**config.mk**
```make
export PLATFORM = asap7
export DESIGN_NAME = reset_counter
export DESIGN_NICKNAME = d
export VERILOG_FILES = /design/src/rtl/reset_counter_pkg.sv /design/src/rtl/reset_counter.sv
export SDC_FILE = /design/constraint.sdc
export NUM_CORES = 1
export LEC_CHECK = 0
export BUFFER_PORTS_ARGS = -buffer_cell BUFx2_ASAP7_75t_R
export CORE_MARGIN = 2
export CORE_UTILIZATION = 45
export CORNER = WC
export DETAILED_ROUTE_END_ITERATION = 7
export PLACE_DENSITY = 0.77
export SLEW_MARGIN = 15
export SYNTH_ARGS = -nofsm -noshare
export SYNTH_HDL_FRONTEND = slang
export SYNTH_SLANG_ARGS = --single-unit
```
**constraint.sdc**
```tcl
# times in ps, capacitances in fF
create_clock -name i_clk -period 286 [get_ports i_clk]
set_input_delay 14.3 -clock i_clk [delete_from_list [all_inputs] [get_ports i_clk]]
set_output_delay 14.3 -clock i_clk [all_outputs]
set_load 2 [all_outputs]
```
**src/rtl/reset_counter_pkg.sv**
```systemverilog
// Shared definitions for the reset-duration timer: FSM state encoding and
// the default terminal counts for divided / undivided sideband clocks.
package reset_counter_pkg;

  typedef enum logic [1:0] {
    IDLE     = 2'd0,
    COUNTING = 2'd1,
    DONE     = 2'd2
  } state_e;

  localparam int CNT_DIV_DEFAULT   = 64;
  localparam int CNT_NODIV_DEFAULT = 512;

  function automatic int maxInt(input int a, input int b);
    return (a > b) ? a : b;
  endfunction

endpackage

```
**src/rtl/reset_counter.sv**
```systemverilog
// Reset-duration timer: counts consecutive clock edges with i_count_en high
// and raises a registered done flag after the selected terminal count.
module reset_counter
  import reset_counter_pkg::*;
#(
  parameter int CNT_DIV   = CNT_DIV_DEFAULT,
  parameter int CNT_NODIV = CNT_NODIV_DEFAULT
) (
  input  logic i_clk,
  input  logic i_rst,
  input  logic i_count_en,
  input  logic i_clk_div_ratio,
  output logic o_reset_count_done
);

  localparam int CNT_MAX = maxInt(CNT_DIV, CNT_NODIV);
  localparam int CW      = $clog2(CNT_MAX + 1);

  localparam logic [CW-1:0] TERM_DIV_LAST   = CW'(CNT_DIV - 1);
  localparam logic [CW-1:0] TERM_NODIV_LAST = CW'(CNT_NODIV - 1);

  state_e        state_q, state_d;
  logic [CW-1:0] counter_q, counter_d;
  logic          termSel_q, termSel_d;
  logic          done_q, done_d;
  logic [CW-1:0] termLast;

  // Terminal select is latched on entry to COUNTING so mid-count ratio changes are ignored.
  assign termLast = termSel_q ? TERM_DIV_LAST : TERM_NODIV_LAST;

  always_comb begin
    state_d   = state_q;
    counter_d = counter_q;
    termSel_d = termSel_q;
    done_d    = done_q;
    unique case (state_q)
      IDLE: begin
        counter_d = '0;
        done_d    = 1'b0;
        if (i_count_en) begin
          state_d   = COUNTING;
          counter_d = CW'(1);
          termSel_d = i_clk_div_ratio;
        end
      end
      COUNTING: begin
        if (!i_count_en) begin
          state_d   = IDLE;
          counter_d = '0;
          done_d    = 1'b0;
        end else begin
          counter_d = counter_q + CW'(1);
          if (counter_q == termLast) begin
            state_d = DONE;
            done_d  = 1'b1;
          end
        end
      end
      DONE: begin
        if (!i_count_en) begin
          state_d   = IDLE;
          counter_d = '0;
          done_d    = 1'b0;
        end
      end
      default: begin
        state_d   = IDLE;
        counter_d = '0;
        done_d    = 1'b0;
      end
    endcase
  end

  always_ff @(posedge i_clk) begin
    if (i_rst) begin
      state_q   <= IDLE;
      counter_q <= '0;
      termSel_q <= 1'b1;
      done_q    <= 1'b0;
    end else begin
      state_q   <= state_d;
      counter_q <= counter_d;
      termSel_q <= termSel_d;
      done_q    <= done_d;
    end
  end

  assign o_reset_count_done = done_q;

endmodule

```
# [Yosys cells after proc, flatten, opt, wreduce, memory -nomap -nowiden]
# Cells that the tools add are included.
# Widths: inputs -> output; s select.
[totals] ff_bits=14 out_inout_bits=1 wordCells=29
[op_classes] n_addsub=1 n_eq_ne=6 n_mux=14 reduce_logical=4
[ops] operator="$pmux 10 s3" count=1
[ops] operator="$mux 10" count=2
[ops] operator="$add 10x1->10 const B" count=1
[ops] operator="$eq 10x9->1" count=1
[ops] operator="$mux 9" count=1
[ops] operator="$mux 2" count=4
[ops] operator="$pmux 2 s3" count=1
[ops] operator="$mux 1" count=4
[ops] operator="$ne 2x2->1 const B" count=2
[ops] operator="$reduce_and 2->1" count=2
[ops] operator="$ne 3x3->1 const B" count=1
[ops] operator="$reduce_and 3->1" count=1
[ops] operator="$eq 2x1->1 const B" count=1
[ops] operator="$eq 2x2->1 const B" count=1
[ops] operator="$logic_not 2->1" count=1
[ops] operator="$pmux 1 s2" count=1

# [Depth between registers and ports, before layout]
# Gate-level depths: netlist of run 1.
[depth] depth_word=5 mapped_depth=6

# [Least setup slack after synthesis of run 1]
# Ideal clock, no wire load.
[synth_path] path_kind="register -> register" startpoint="register state_q[0]" endpoint="register counter_q[9]" t_arrival_ps=301.0 path_slack_ps=-43.1 path_stages_with_launch=6 n_path_buf=1 path_cell_list="DFFHQNx1 -> INVx1 -> AND4x1 -> BUFx6f -> AND5x2 -> AO21x2"
[synth_via] elab_chain_len=2 elab_cells_between_ends=5 cone_classes="eq/ne (3); mux (1); reduce/logical (1)"
[synth_lines] item="start, declared" line_no="reset_counter.sv:22" text="state_e state_q, state_d;"
[synth_lines] item="start signal, assigned" line_no="reset_counter.sv:81" text="state_q <= state_d;"
[synth_lines] item="$eq 2x2->1 (tied with other cells)" line_no="reset_counter.sv:36" text="unique case (state_q)"
[synth_lines] item="$pmux 10 s3 / $ne 2x2->1 (equally long branches)"
[synth_lines] item="end signal, assigned" line_no="reset_counter.sv:82" text="counter_q <= counter_d;"
[synth_lines] item="end, declared" line_no="reset_counter.sv:23" text="logic [CW-1:0] counter_q, counter_d;"
# Several ways; a longest one is shown, not always the timed one.
# A chain may end at the register's enable or synchronous reset.

# [Worst setup path in the final report of run 1]
[layout_path] startpoint="register counter_q[2]" endpoint="register state_q[1]"
[layout_via] elab_chain_len=3
[layout_lines] item="$eq 10x9->1" line_no="reset_counter.sv:53" text="if (counter_q == termLast) begin"
[layout_lines] item="$ne 3x3->1 (no line)"
[layout_lines] item="$reduce_and 3->1 (no line)"
# Every way passes these cells.

==> results of run 1 <==
==> repair_timing <==
item	4_1_cts	5_1_grt
pin swaps	6	3
resized for setup	7	3
endpoints found under the setup margin	12	12
setup buffers	3	3
==> power by group through the flow <==
| stage | Combinational [mW] | Clock [mW] | Sequential (mW) |
|---|---|---|---|
| 2_1_floorplan | 0.00586 | 0 | 0.0485 |
| 3_3_place_gp | 0.00835 | 0 | 0.0481 |
| 3_5_place_dp | 0.00847 | 0 | 0.0481 |
| 4_1_cts | 0.00910 | 0.0221 | 0.0463 |
| 5_1_grt | 0.0104 | 0.0233 | 0.0463 |
| 6_report | 0.00992 | 0.0221 | 0.0463 |
==> logic make-up (layout without fill, tap and decap cells) <==
logic type	Yosys count	in the layout	share of synthesized area, %
AOI/OAI and AO/OA	26	26	24.7
buffers and inverters	18	45	9.37
DFF	14	14	34.5
and+or+nand+nor	37	37	31.4
==> per-stage QoR <==
stage               util, %  TNS, ps  area [µm²]
floorplan                 -     -195        11.9
global placement       58.6     -169        14.3
detailed placement     58.6     -187        14.3
CTS                    61.5     -103        15.0
global route           63.3     -187        15.5
finish                 63.3     -116        15.5
==> path summary, 6_finish.rpt <==
check	slack, ps	to	depth (start not counted)	start
hold / removal	10	counter_q[4]	3	i_rst
setup reg to reg	-22	state_q[1]	4	counter_q[2]
hold reg to reg	96	o_reset_count_done	3	o_reset_count_done
setup / recovery	-22	state_q[1]	4	counter_q[2]
==> per-layer routing <==
metal	vias to the layer above	GRT usage [%]	routed length (µm)
M7	-	0	0
M6	0	0	0
M5	0	1.82	6
M4	6	0.519	15
M3	37	7.21	115
M2	472	6.66	82
M1	391	-	-
==> layout make-up <==
type	count	area, µm²
repair buffers	28	2.42
well taps	36	1.05
multi-input cells	63	6.98
flip-flops and latches	14	4.08
fillers	129	8.95
inverters	14	0.700
clock buffers	3	0.219
==> layout by cell type, fill, tap and decap left out, types with 2 or more instances in the layout <==
| cell type | n |
|---|---|
| DFFHQNx1 | 14 |
| AOI211x1 | 2 |
| AO21x2 | 3 |
| INVx2 | 2 |
| OR3x2 | 2 |
| INVx1 | 11 |
| AO21x1 | 11 |
| BUFx3 | 6 |
| OR4x1 | 5 |
| BUFx6f | 4 |
| AOI21x1 | 2 |
| NAND2x1 | 5 |
| NOR2x1 | 2 |
| BUFx2 | 21 |
| OR2x2 | 3 |
| AND2x4 | 4 |
| AND4x1 | 2 |
| AND3x1 | 3 |
| OAI21x1 | 2 |
| OR3x1 | 4 |
| AO32x1 | 3 |
==> critical path: cells and delay by family (launching register included) <==
family	cells	cell delay [ps]
AOI/OAI and AO/OA	1	47
DFF	1	89
and+or+nand+nor	3	156
==> sequential cells by signal (all words and copies together), names as in the netlist <==
register            count
state_q                 2
o_reset_count_done      1
counter_q              10
termSel_q               1
==> metrics.md, run 1 <==
| Metric | Value |
|---|---|
| Clock skew | 4.83 ps |
| Synth Warn # | 1 |
| Final min period | 308 ps |
| Switching Fraction | 24.0% |
| Number of max-cap violations | 0 |
| # hold bufs at CTS | 0 |
| Num CTS Buffers | 3 |
| Commonest cells post-synth | DFFHQNx1 (14), INVx1 (13), AO21x1 (11) |
| Netlist cell types | 28 |
| Ys async rst share | 0% |
| Die width | 9.13 µm |
| Slowest CP cell | DFFHQNx1 |
| Most used flip-flop cell after synthesis | DFFHQNx1 |
| Final setup fails | 9 |
| Outcome | finished with violations |
| # diodes | 0 |
| Max Freq | 3250 MHz |
| Die Y | 9.13 µm |
| Antenna-violating nets left | 0 |
| Detailed Routing Iterations Pass 1 | 4 |
| RSZ-0062 raised after global routing | yes |
| NetSw | 0.0188 mW |
| Register area share after synthesis | 34.5% |
| Worst Path Arrival | 353 ps |
| CP Class | flop to flop |
| Largest net degree at the start of global routing | 9 |
| Clk pwr share | 28.2% |
| P_leak | 210 nW |
| Top-count cell post-synth | DFFHQNx1 |
| Worst-Skew Late Latency | 62 ps |
| CTS tree | done |
| Vias in the first global route | 925 |
| Worst vdd rail ir drop | 0.00202 V |
| Initial Util | 48.4% |
| Setup Slack @ Placement | -25.6 ps |
| Row count | 18 |
| Slew Viols, Final | 0 |
| Gate power share | 12.7% |
| Tightest Pin Transition | 60.0 ps |
| Avg Inst Size Synth | 0.124 µm² |
| Gr ovfl total | 0 |
| Synth area leaders | DFFHQNx1 (35%), AO21x1 (8.1%), INVx1 (4.8%) |
| Total Power Consumption | 0.0784 mW |
| Flop pwr share | 59.1% |
| Setup WS post-layout | -21.8 ps |
| Htree depth | 1 |
| Clock root buffer | BUFx2 |
| Cell Pwr Density | 5070 nW/µm² |
| Via-per-instance ratio | 5.73 |
| Clock sinks | 14 |
| Crit path max fanout | 7 |
| Failing checks | setup timing |
| Hold WS | 10.3 ps |
| Max_slew headroom | 81.3% |
| Via count | 906 |
| CP max stage delay | 89 ps |
| RD Place Congestion | 0.485 |
| Total track usage | 3.37% |
| Layout area overhead | 30.7% |
| Final Hold Viols | 0 |
| # DRC | 0 |
| Fin crit share | 108% |
| Die area | 83.3 µm² |
| Number of cells produced by synthesis | 95 |
| Synth Net Count | 99 |
| IO buf count | 4 |
| Yosys top cell by area | DFFHQNx1 |
| Clock slew at reported path FFs | 38 ps |
| Layout net count | 128 |
| Int Pwr | 0.0594 mW |
| Max clock buf depth | 2 |
| Wirelength per Cell | 1.39 µm |
| First DRT Iteration DRCs | 17 |
| Syn Std Cell Area | 11.8 µm² |
| Worst EP required | 331 ps |
| Setup crit end kind | flop |
| I/O pins | 5 |
| Layout Cells excl Fill | 158 |
| Share of the synthesized area in the top cell type | 34.5% |
| Final WL | 220 µm |
| Worst hold path type | primary input to flop |
| Fraction of layout cells with a size suffix above 1 | 44.3% |
| First-pass GRT wire length | 383 µm |
| Critical path launch point type | flop |
| Yosys reg bits | 14 |
| Cell count after placement | 150 |
| Core Box Area | 24.4 µm² |
| HPWL after DPL | 172 µm |
| Cells along the critical path | OR3x2 > OR4x1 > AO211x2 > NAND2x2 |
(Power assumes the default switching activity.)
==> run 2, diff against run 1 <==
- REMOVE_ABC_BUFFERS: not set -> 1
==> run 2 against run 1 <==
- the flow still finishes with violations (setup timing)
- combinational power is 4.1% lower
- highest routed layer unchanged
- sequential power hardly changed
- largest cell class unchanged
- critical path depth unchanged
- count of clock-buffer cells in the layout unchanged
- global-route usage hardly changed
==> metrics.md, run 2 (synthesized netlist as in run 1, its figures left out) <==
| Metric | Value |
|---|---|
| Fillers | 127 (was 129) |
| RD Place Congestion | 0.518 (was 0.485) |
| Post-layout util | 62.4% (was 63.3%) |
| P_leak | 199 nW (was 210 nW) |
| CP Class | flop to flop (unchanged) |
| Setup crit end kind | flop (unchanged) |
| I/O pins | 5 (unchanged) |
| Initial Util | 48.4% (unchanged) |
| Detailed Routing Iterations Pass 1 | 2 (was 4) |
| Final WL | 217 µm (was 220 µm) |
| Gr ovfl total | 0 (unchanged) |
| Area of the multi-input gates | 6.77 µm² (was 6.98 µm²) |
| Fin area | 15.2 µm² (was 15.5 µm²) |
| Gate power share | 12.2% (was 12.7%) |
| RSZ-0062 raised after global routing | yes (unchanged) |
| IO buf count | 4 (unchanged) |
| Final Hold Viols | 0 (unchanged) |
| Total track usage | 3.38% (was 3.37%) |
| Failing checks | setup timing (unchanged) |
| Final setup fails | 11 (was 9) |
| Via count | 929 (was 906) |
| HPWL after DPL | 176 µm (was 172 µm) |
| Num CTS Buffers | 3 (unchanged) |
| Max clock buf depth | 2 (unchanged) |
| Setup WS post-layout | -21.7 ps (was -21.8 ps) |
| Worst hold path type | primary input to flop (unchanged) |
| # diodes | 0 (unchanged) |
| Die width | 9.13 µm (unchanged) |
| Layout area overhead | 28.7% (was 30.7%) |
| Die Y | 9.13 µm (unchanged) |
| Via-per-instance ratio | 5.81 (was 5.73) |
| Worst EP required | 333 ps (was 331 ps) |
| First-pass GRT wire length | 381 µm (was 383 µm) |
| Largest register by flop count | counter_q (unchanged) |
| Setup Slack @ Placement | -23.7 ps (was -25.6 ps) |
| Max Freq | 3250 MHz (about the same) |
| CTS tree | done (unchanged) |
| Largest net degree at the start of global routing | 9 (unchanged) |
| Area after DPL | 14.3 µm² (about the same) |
| Max_slew headroom | 78.5% (was 81.3%) |
| Vias in the first global route | 923 (was 925) |
| Outcome | finished with violations (unchanged) |
| Max reg flops | 10 (unchanged) |
| Crit path max fanout | 7 (unchanged) |
| Int Pwr | 0.0591 mW (was 0.0594 mW) |
| Tightest Pin Transition | 68.9 ps (was 60.0 ps) |
| Slew Viols, Final | 0 (unchanged) |
| Worst vdd rail ir drop | 0.00218 V (was 0.00202 V) |
| Hold WS | 7.53 ps (was 10.3 ps) |
| Clock sinks | 14 (unchanged) |
| First DRT Iteration DRCs | 20 (was 17) |
| Die area | 83.3 µm² (unchanged) |
| Cell Pwr Density | 5130 nW/µm² (was 5070 nW/µm²) |
| Htree depth | 1 (unchanged) |
| NetSw | 0.0188 mW (about the same) |
| Fraction of layout cells with a size suffix above 1 | 43.5% (was 44.3%) |
| Top Registers | counter_q (10), state_q (2) (unchanged) |
| Clock slew at reported path FFs | 39 ps (was 38 ps) |
| Clock skew | 4.97 ps (was 4.83 ps) |
| Number of max-cap violations | 0 (unchanged) |
| Flop pwr share | 59.2% (was 59.1%) |
| Core Box Area | 24.4 µm² (unchanged) |
| Worst Path Arrival | 354 ps (was 353 ps) |
| Fin crit share | 108% (about the same) |
| Antenna-violating nets left | 0 (unchanged) |
| Wirelength per Cell | 1.36 µm (was 1.39 µm) |
| Critical path launch point type | flop (unchanged) |
| Clock root buffer | BUFx2 (unchanged) |
| Final min period | 308 ps (about the same) |
| Switching Fraction | 24.1% (was 24.0%) |
| Clk pwr share | 28.6% (was 28.2%) |
| # DRC | 0 (unchanged) |
| Row count | 18 (unchanged) |
| Register area | 4.08 µm² (unchanged) |
| Most frequent cells in the layout | BUFx2 (24), DFFHQNx1 (14), INVx1 (13) (was BUFx2 (21), DFFHQNx1 (14), INVx1 (11), AO21x1 (11), BUFx3 (6)) |
| Leading cell type in the layout, fill and taps excluded | BUFx2 (unchanged) |
| Worst-Skew Late Latency | 62 ps (about the same) |
| Layout net count | 130 (was 128) |
==> run 2: cell count changes in the layout (fill, tap and decap cells not counted), sizes merged <==
| cell | previous run | this run |
|---|---|---|
| BUF | 31 | 33 |
==> run 2: worst max-delay path, stage by stage (launching register included) <==
cell and delay (ps):
DFFHQNx1 89, OR3x2 72, OR4x1 67, AO211x2 48, NAND2x2 16
==> run 2: power groups by stage <==
| stage | logic [mW] | registers [mW] | clock network [mW] |
|---|---|---|---|
| 5_1_grt | 0.00987 | 0.0462 | 0.0241 |
| 4_1_cts | 0.00939 | 0.0462 | 0.0227 |
| 3_3_place_gp | 0.00827 | 0.0481 | 0 |
| 2_1_floorplan | 0.00471 | 0.0484 | 0 |
| 6_report | 0.00951 | 0.0462 | 0.0223 |
| 3_5_place_dp | 0.00839 | 0.0481 | 0 |
==> run 2: layout make-up <==
| class | instances | area share (%) |
|---|---|---|
| multi-input cells | 63 | 44.4 |
| clock buffers | 3 | 1.44 |
| repair buffers | 30 | 16.0 |
| well taps | 36 | 6.90 |
| flip-flops and latches | 14 | 26.8 |
| inverters | 14 | 4.41 |
==> run 2: layer usage <==
layer | GRT usage (%) | wire length (µm)
M5 | 1.10 | 3
M6 | 0 | 0
M2 | 7.07 | 85
M4 | 1.42 | 19
M7 | 0 | 0
M3 | 6.79 | 108
==> run 2: path summary, 6_finish.rpt <==
check | to | startpoint | slack (ps) | cells past startpoint
worst max-delay path | state_q[1] | counter_q[1] | -22 | 4
worst min-delay path | counter_q[0] | i_count_en | 8 | 3
worst max register to register | state_q[1] | counter_q[1] | -22 | 4
worst min register to register | o_reset_count_done | o_reset_count_done | 95 | 3
==> run 2: what timing repair did <==
action                     in CTS  in global routing
pin swaps                       7                  6
hold endpoints to repair        1                  0
setup buffers                   4                  1
setup endpoints to repair      12                 12
hold buffers                    1                  0
resized for setup               7                  1
==> run 2: per-stage QoR <==
step	TNS [ps]	power, mW	instances
2_1_floorplan	-307	0.0531	91
3_3_place_gp	-113	0.0563	151
3_5_place_dp	-151	0.0565	151
4_1_cts	-126	0.0783	159
5_1_grt	-211	0.0802	160
6_report	-120	0.0781	160
==> run 3, diff against run 2 <==
- CELL_PAD_IN_SITES_DETAIL_PLACEMENT: not set -> 1
- CELL_PAD_IN_SITES_GLOBAL_PLACEMENT: not set -> 1
- CORE_ASPECT_RATIO: not set -> 1.2
- CORE_UTILIZATION: 45 -> 42
- PLACE_DENSITY: 0.77 -> 0.86
==> run 3 against run 2 <==
- the run still ends with setup timing unresolved
- core utilization is 1.6 points lower
- clock power is 3% higher
- first-iteration DRC count grew 45%
- non-clock buffer count rose by 3
- sequential power about the same
- largest cell class unchanged
- sequential cell count is the same
- global-route usage up 0.73 points
- count of clock-buffer cells in the layout stayed put
- setup slack worse by 12 ps
- clock skew grew 0.13 ps
- highest routed layer unchanged
==> metrics.md, run 3 (synthesized netlist as in run 1, its figures left out) <==
| Metric | Value |
|---|---|
| Clock slew at reported path FFs | 40 ps (was 39 ps) |
| RD Place Congestion | 0.520 (was 0.518) |
| Total track usage | 4.11% (was 3.38%) |
| Antenna-violating nets left | 0 (unchanged) |
| Die width | 8.84 µm (was 9.13 µm) |
| Clk pwr share | 28.9% (was 28.6%) |
| Largest register by flop count | counter_q (unchanged) |
| Final min period | 320 ps (was 308 ps) |
| Detailed Routing Iterations Pass 1 | 3 (was 2) |
| Number of max-cap violations | 0 (unchanged) |
| Reg2reg start | state_q[0] (was counter_q[1]) |
| # diodes | 0 (unchanged) |
| Setup WS post-layout | -33.7 ps (was -21.7 ps) |
| RSZ-0062 raised after global routing | yes (unchanged) |
| Tightest Pin Transition | 71.2 ps (was 68.9 ps) |
| Final WL | 309 µm (was 217 µm) |
| Int Pwr | 0.0591 mW (about the same) |
| Initial Util | 46.1% (was 48.4%) |
| Cell Pwr Density | 5110 nW/µm² (was 5130 nW/µm²) |
| Wirelength per Cell | 1.85 µm (was 1.36 µm) |
| Crit. Startpoint | state_q[0] (was counter_q[1]) |
| Row count | 20 (was 18) |
| Final Hold Viols | 0 (unchanged) |
| CP Class | flop to flop (unchanged) |
| Outcome | finished with violations (unchanged) |
| Layout net count | 133 (was 130) |
| P_leak | 203 nW (was 199 nW) |
| Crit path max fanout | 7 (unchanged) |
| Clock skew | 5.10 ps (was 4.97 ps) |
| Final setup fails | 12 (was 11) |
| CTS tree | done (unchanged) |
| Worst Path Arrival | 365 ps (was 354 ps) |
| NetSw | 0.0203 mW (was 0.0188 mW) |
| Gr ovfl total | 0 (unchanged) |
| Clock sinks | 14 (unchanged) |
| Switching Fraction | 25.4% (was 24.1%) |
| First-pass GRT wire length | 452 µm (was 381 µm) |
| Setup crit end kind | flop (unchanged) |
| Fin crit share | 112% (was 108%) |
| Max reg flops | 10 (unchanged) |
| WL M2 | 101 µm (was 85 µm) |
| M4 Routed Length | 22 µm (was 19 µm) |
| Clock root buffer | BUFx2 (unchanged) |
| Max Freq | 3130 MHz (was 3250 MHz) |
| Layout area overhead | 31.8% (was 28.7%) |
| Critical path launch point type | flop (unchanged) |
| Max clock buf depth | 2 (unchanged) |
| Worst vdd rail ir drop | 0.00190 V (was 0.00218 V) |
| Most frequent cells in the layout | BUFx2 (28), DFFHQNx1 (14), INVx1 (13) (was BUFx2 (24), DFFHQNx1 (14), INVx1 (13)) |
| Via count | 1012 (was 929) |
| Num CTS Buffers | 3 (unchanged) |
| First DRT Iteration DRCs | 29 (was 20) |
| Leading cell type in the layout, fill and taps excluded | BUFx2 (unchanged) |
| Slew Viols, Final | 0 (unchanged) |
| Htree depth | 1 (unchanged) |
| Vias in the first global route | 1017 (was 923) |
| Largest net degree at the start of global routing | 9 (unchanged) |
| Via-per-instance ratio | 6.06 (was 5.81) |
| Worst EP required | 331 ps (was 333 ps) |
| Post-layout util | 60.7% (was 62.4%) |
| Hold Path Origin | i_count_en (unchanged) |
| Die Y | 9.81 µm (was 9.13 µm) |
| IO buf count | 4 (unchanged) |
| Worst-Skew Late Latency | 64 ps (was 62 ps) |
| Worst hold path type | primary input to flop (unchanged) |
| Gate power share | 12.9% (was 12.2%) |
| Max_slew headroom | 77.8% (was 78.5%) |
| Top Registers | counter_q (10), state_q (2) (unchanged) |
| Setup Slack @ Placement | -24.8 ps (was -23.7 ps) |
| Die area | 86.8 µm² (was 83.3 µm²) |
| Core Box Area | 25.7 µm² (was 24.4 µm²) |
| I/O pins | 5 (unchanged) |
| HPWL after DPL | 211 µm (was 176 µm) |
| Flop pwr share | 58.2% (was 59.2%) |
| # DRC | 0 (unchanged) |
| Failing checks | setup timing (unchanged) |
| DR WL M3 | 172 µm (was 108 µm) |
| Fraction of layout cells with a size suffix above 1 | 44.9% (was 43.5%) |
run 3: changes by cell type in the layout (fill, tap and decap cells not counted):
cell | before | now
AND3x4 | 0 | 1
BUFx6f | 2 | 1
AND3x2 | 1 | 0
BUFx2 | 24 | 28
run 3: final cells by class:
cell class,count,area [µm²]
Fill cell,195,10.1
Multi-Input combinational cell,63,6.87
Sequential cell,14,4.08
Timing Repair Buffer,33,2.58
Tap cell,40,1.17
Inverter,14,0.671
Clock buffer,3,0.219
run 3: power groups by stage:
stage          Clock [mW]  Combinational, mW  Sequential [mW]
2_1_floorplan           0            0.00471           0.0484
3_3_place_gp            0            0.00883           0.0481
3_5_place_dp            0            0.00906           0.0481
4_1_cts            0.0222            0.00947           0.0463
5_1_grt            0.0243             0.0106           0.0463
6_report           0.0230             0.0103           0.0463
run 3: final timing paths:
kind	end	slack [ps]	cells after the start
max	counter_q[8]	-34	5
min	counter_q[0]	7	3
max reg2reg	counter_q[8]	-34	5
min reg2reg	o_reset_count_done	94	3
run 3: per-layer routing:
metal  GRT usage (%)  vias to the layer above  part of all wire [%]
M1                 -                      401                     -
M2              7.07                      550                    33
M3              9.26                       47                    56
M4              1.56                       14                   7.1
M5              1.81                        0                   3.9
M6                 0                        0                     0
M7                 0                        -                     0
run 3: repair_timing:
item / CTS / global route
setup buffers: 1 / 2
endpoints found under the setup margin: 12 / 12
gates resized for setup: 4 / 4
endpoints found under the hold margin: 1 / 0
hold buffers: 1 / 0
pin swaps: 5 / 4
run 3: critical path: stages (launching register included):
cell	delay (ps)
DFFHQNx1	95
INVx1	28
AND4x2	69
BUFx6f	36
AND4x1	45
AO21x2	25
run 3: through the flow:
step,std cells,total power [mW],setup TNS [ps],hold slack [ps],area [µm²]
floorplan,91,0.0531,-307,5.62,11.4
global placement,160,0.0569,-112,54.1,14.8
detailed placement,160,0.0572,-163,54.1,14.8
CTS,165,0.0779,-168,9.08,15.3
global route,167,0.0812,-317,6.32,15.6
finish,167,0.0796,-260,6.75,15.6
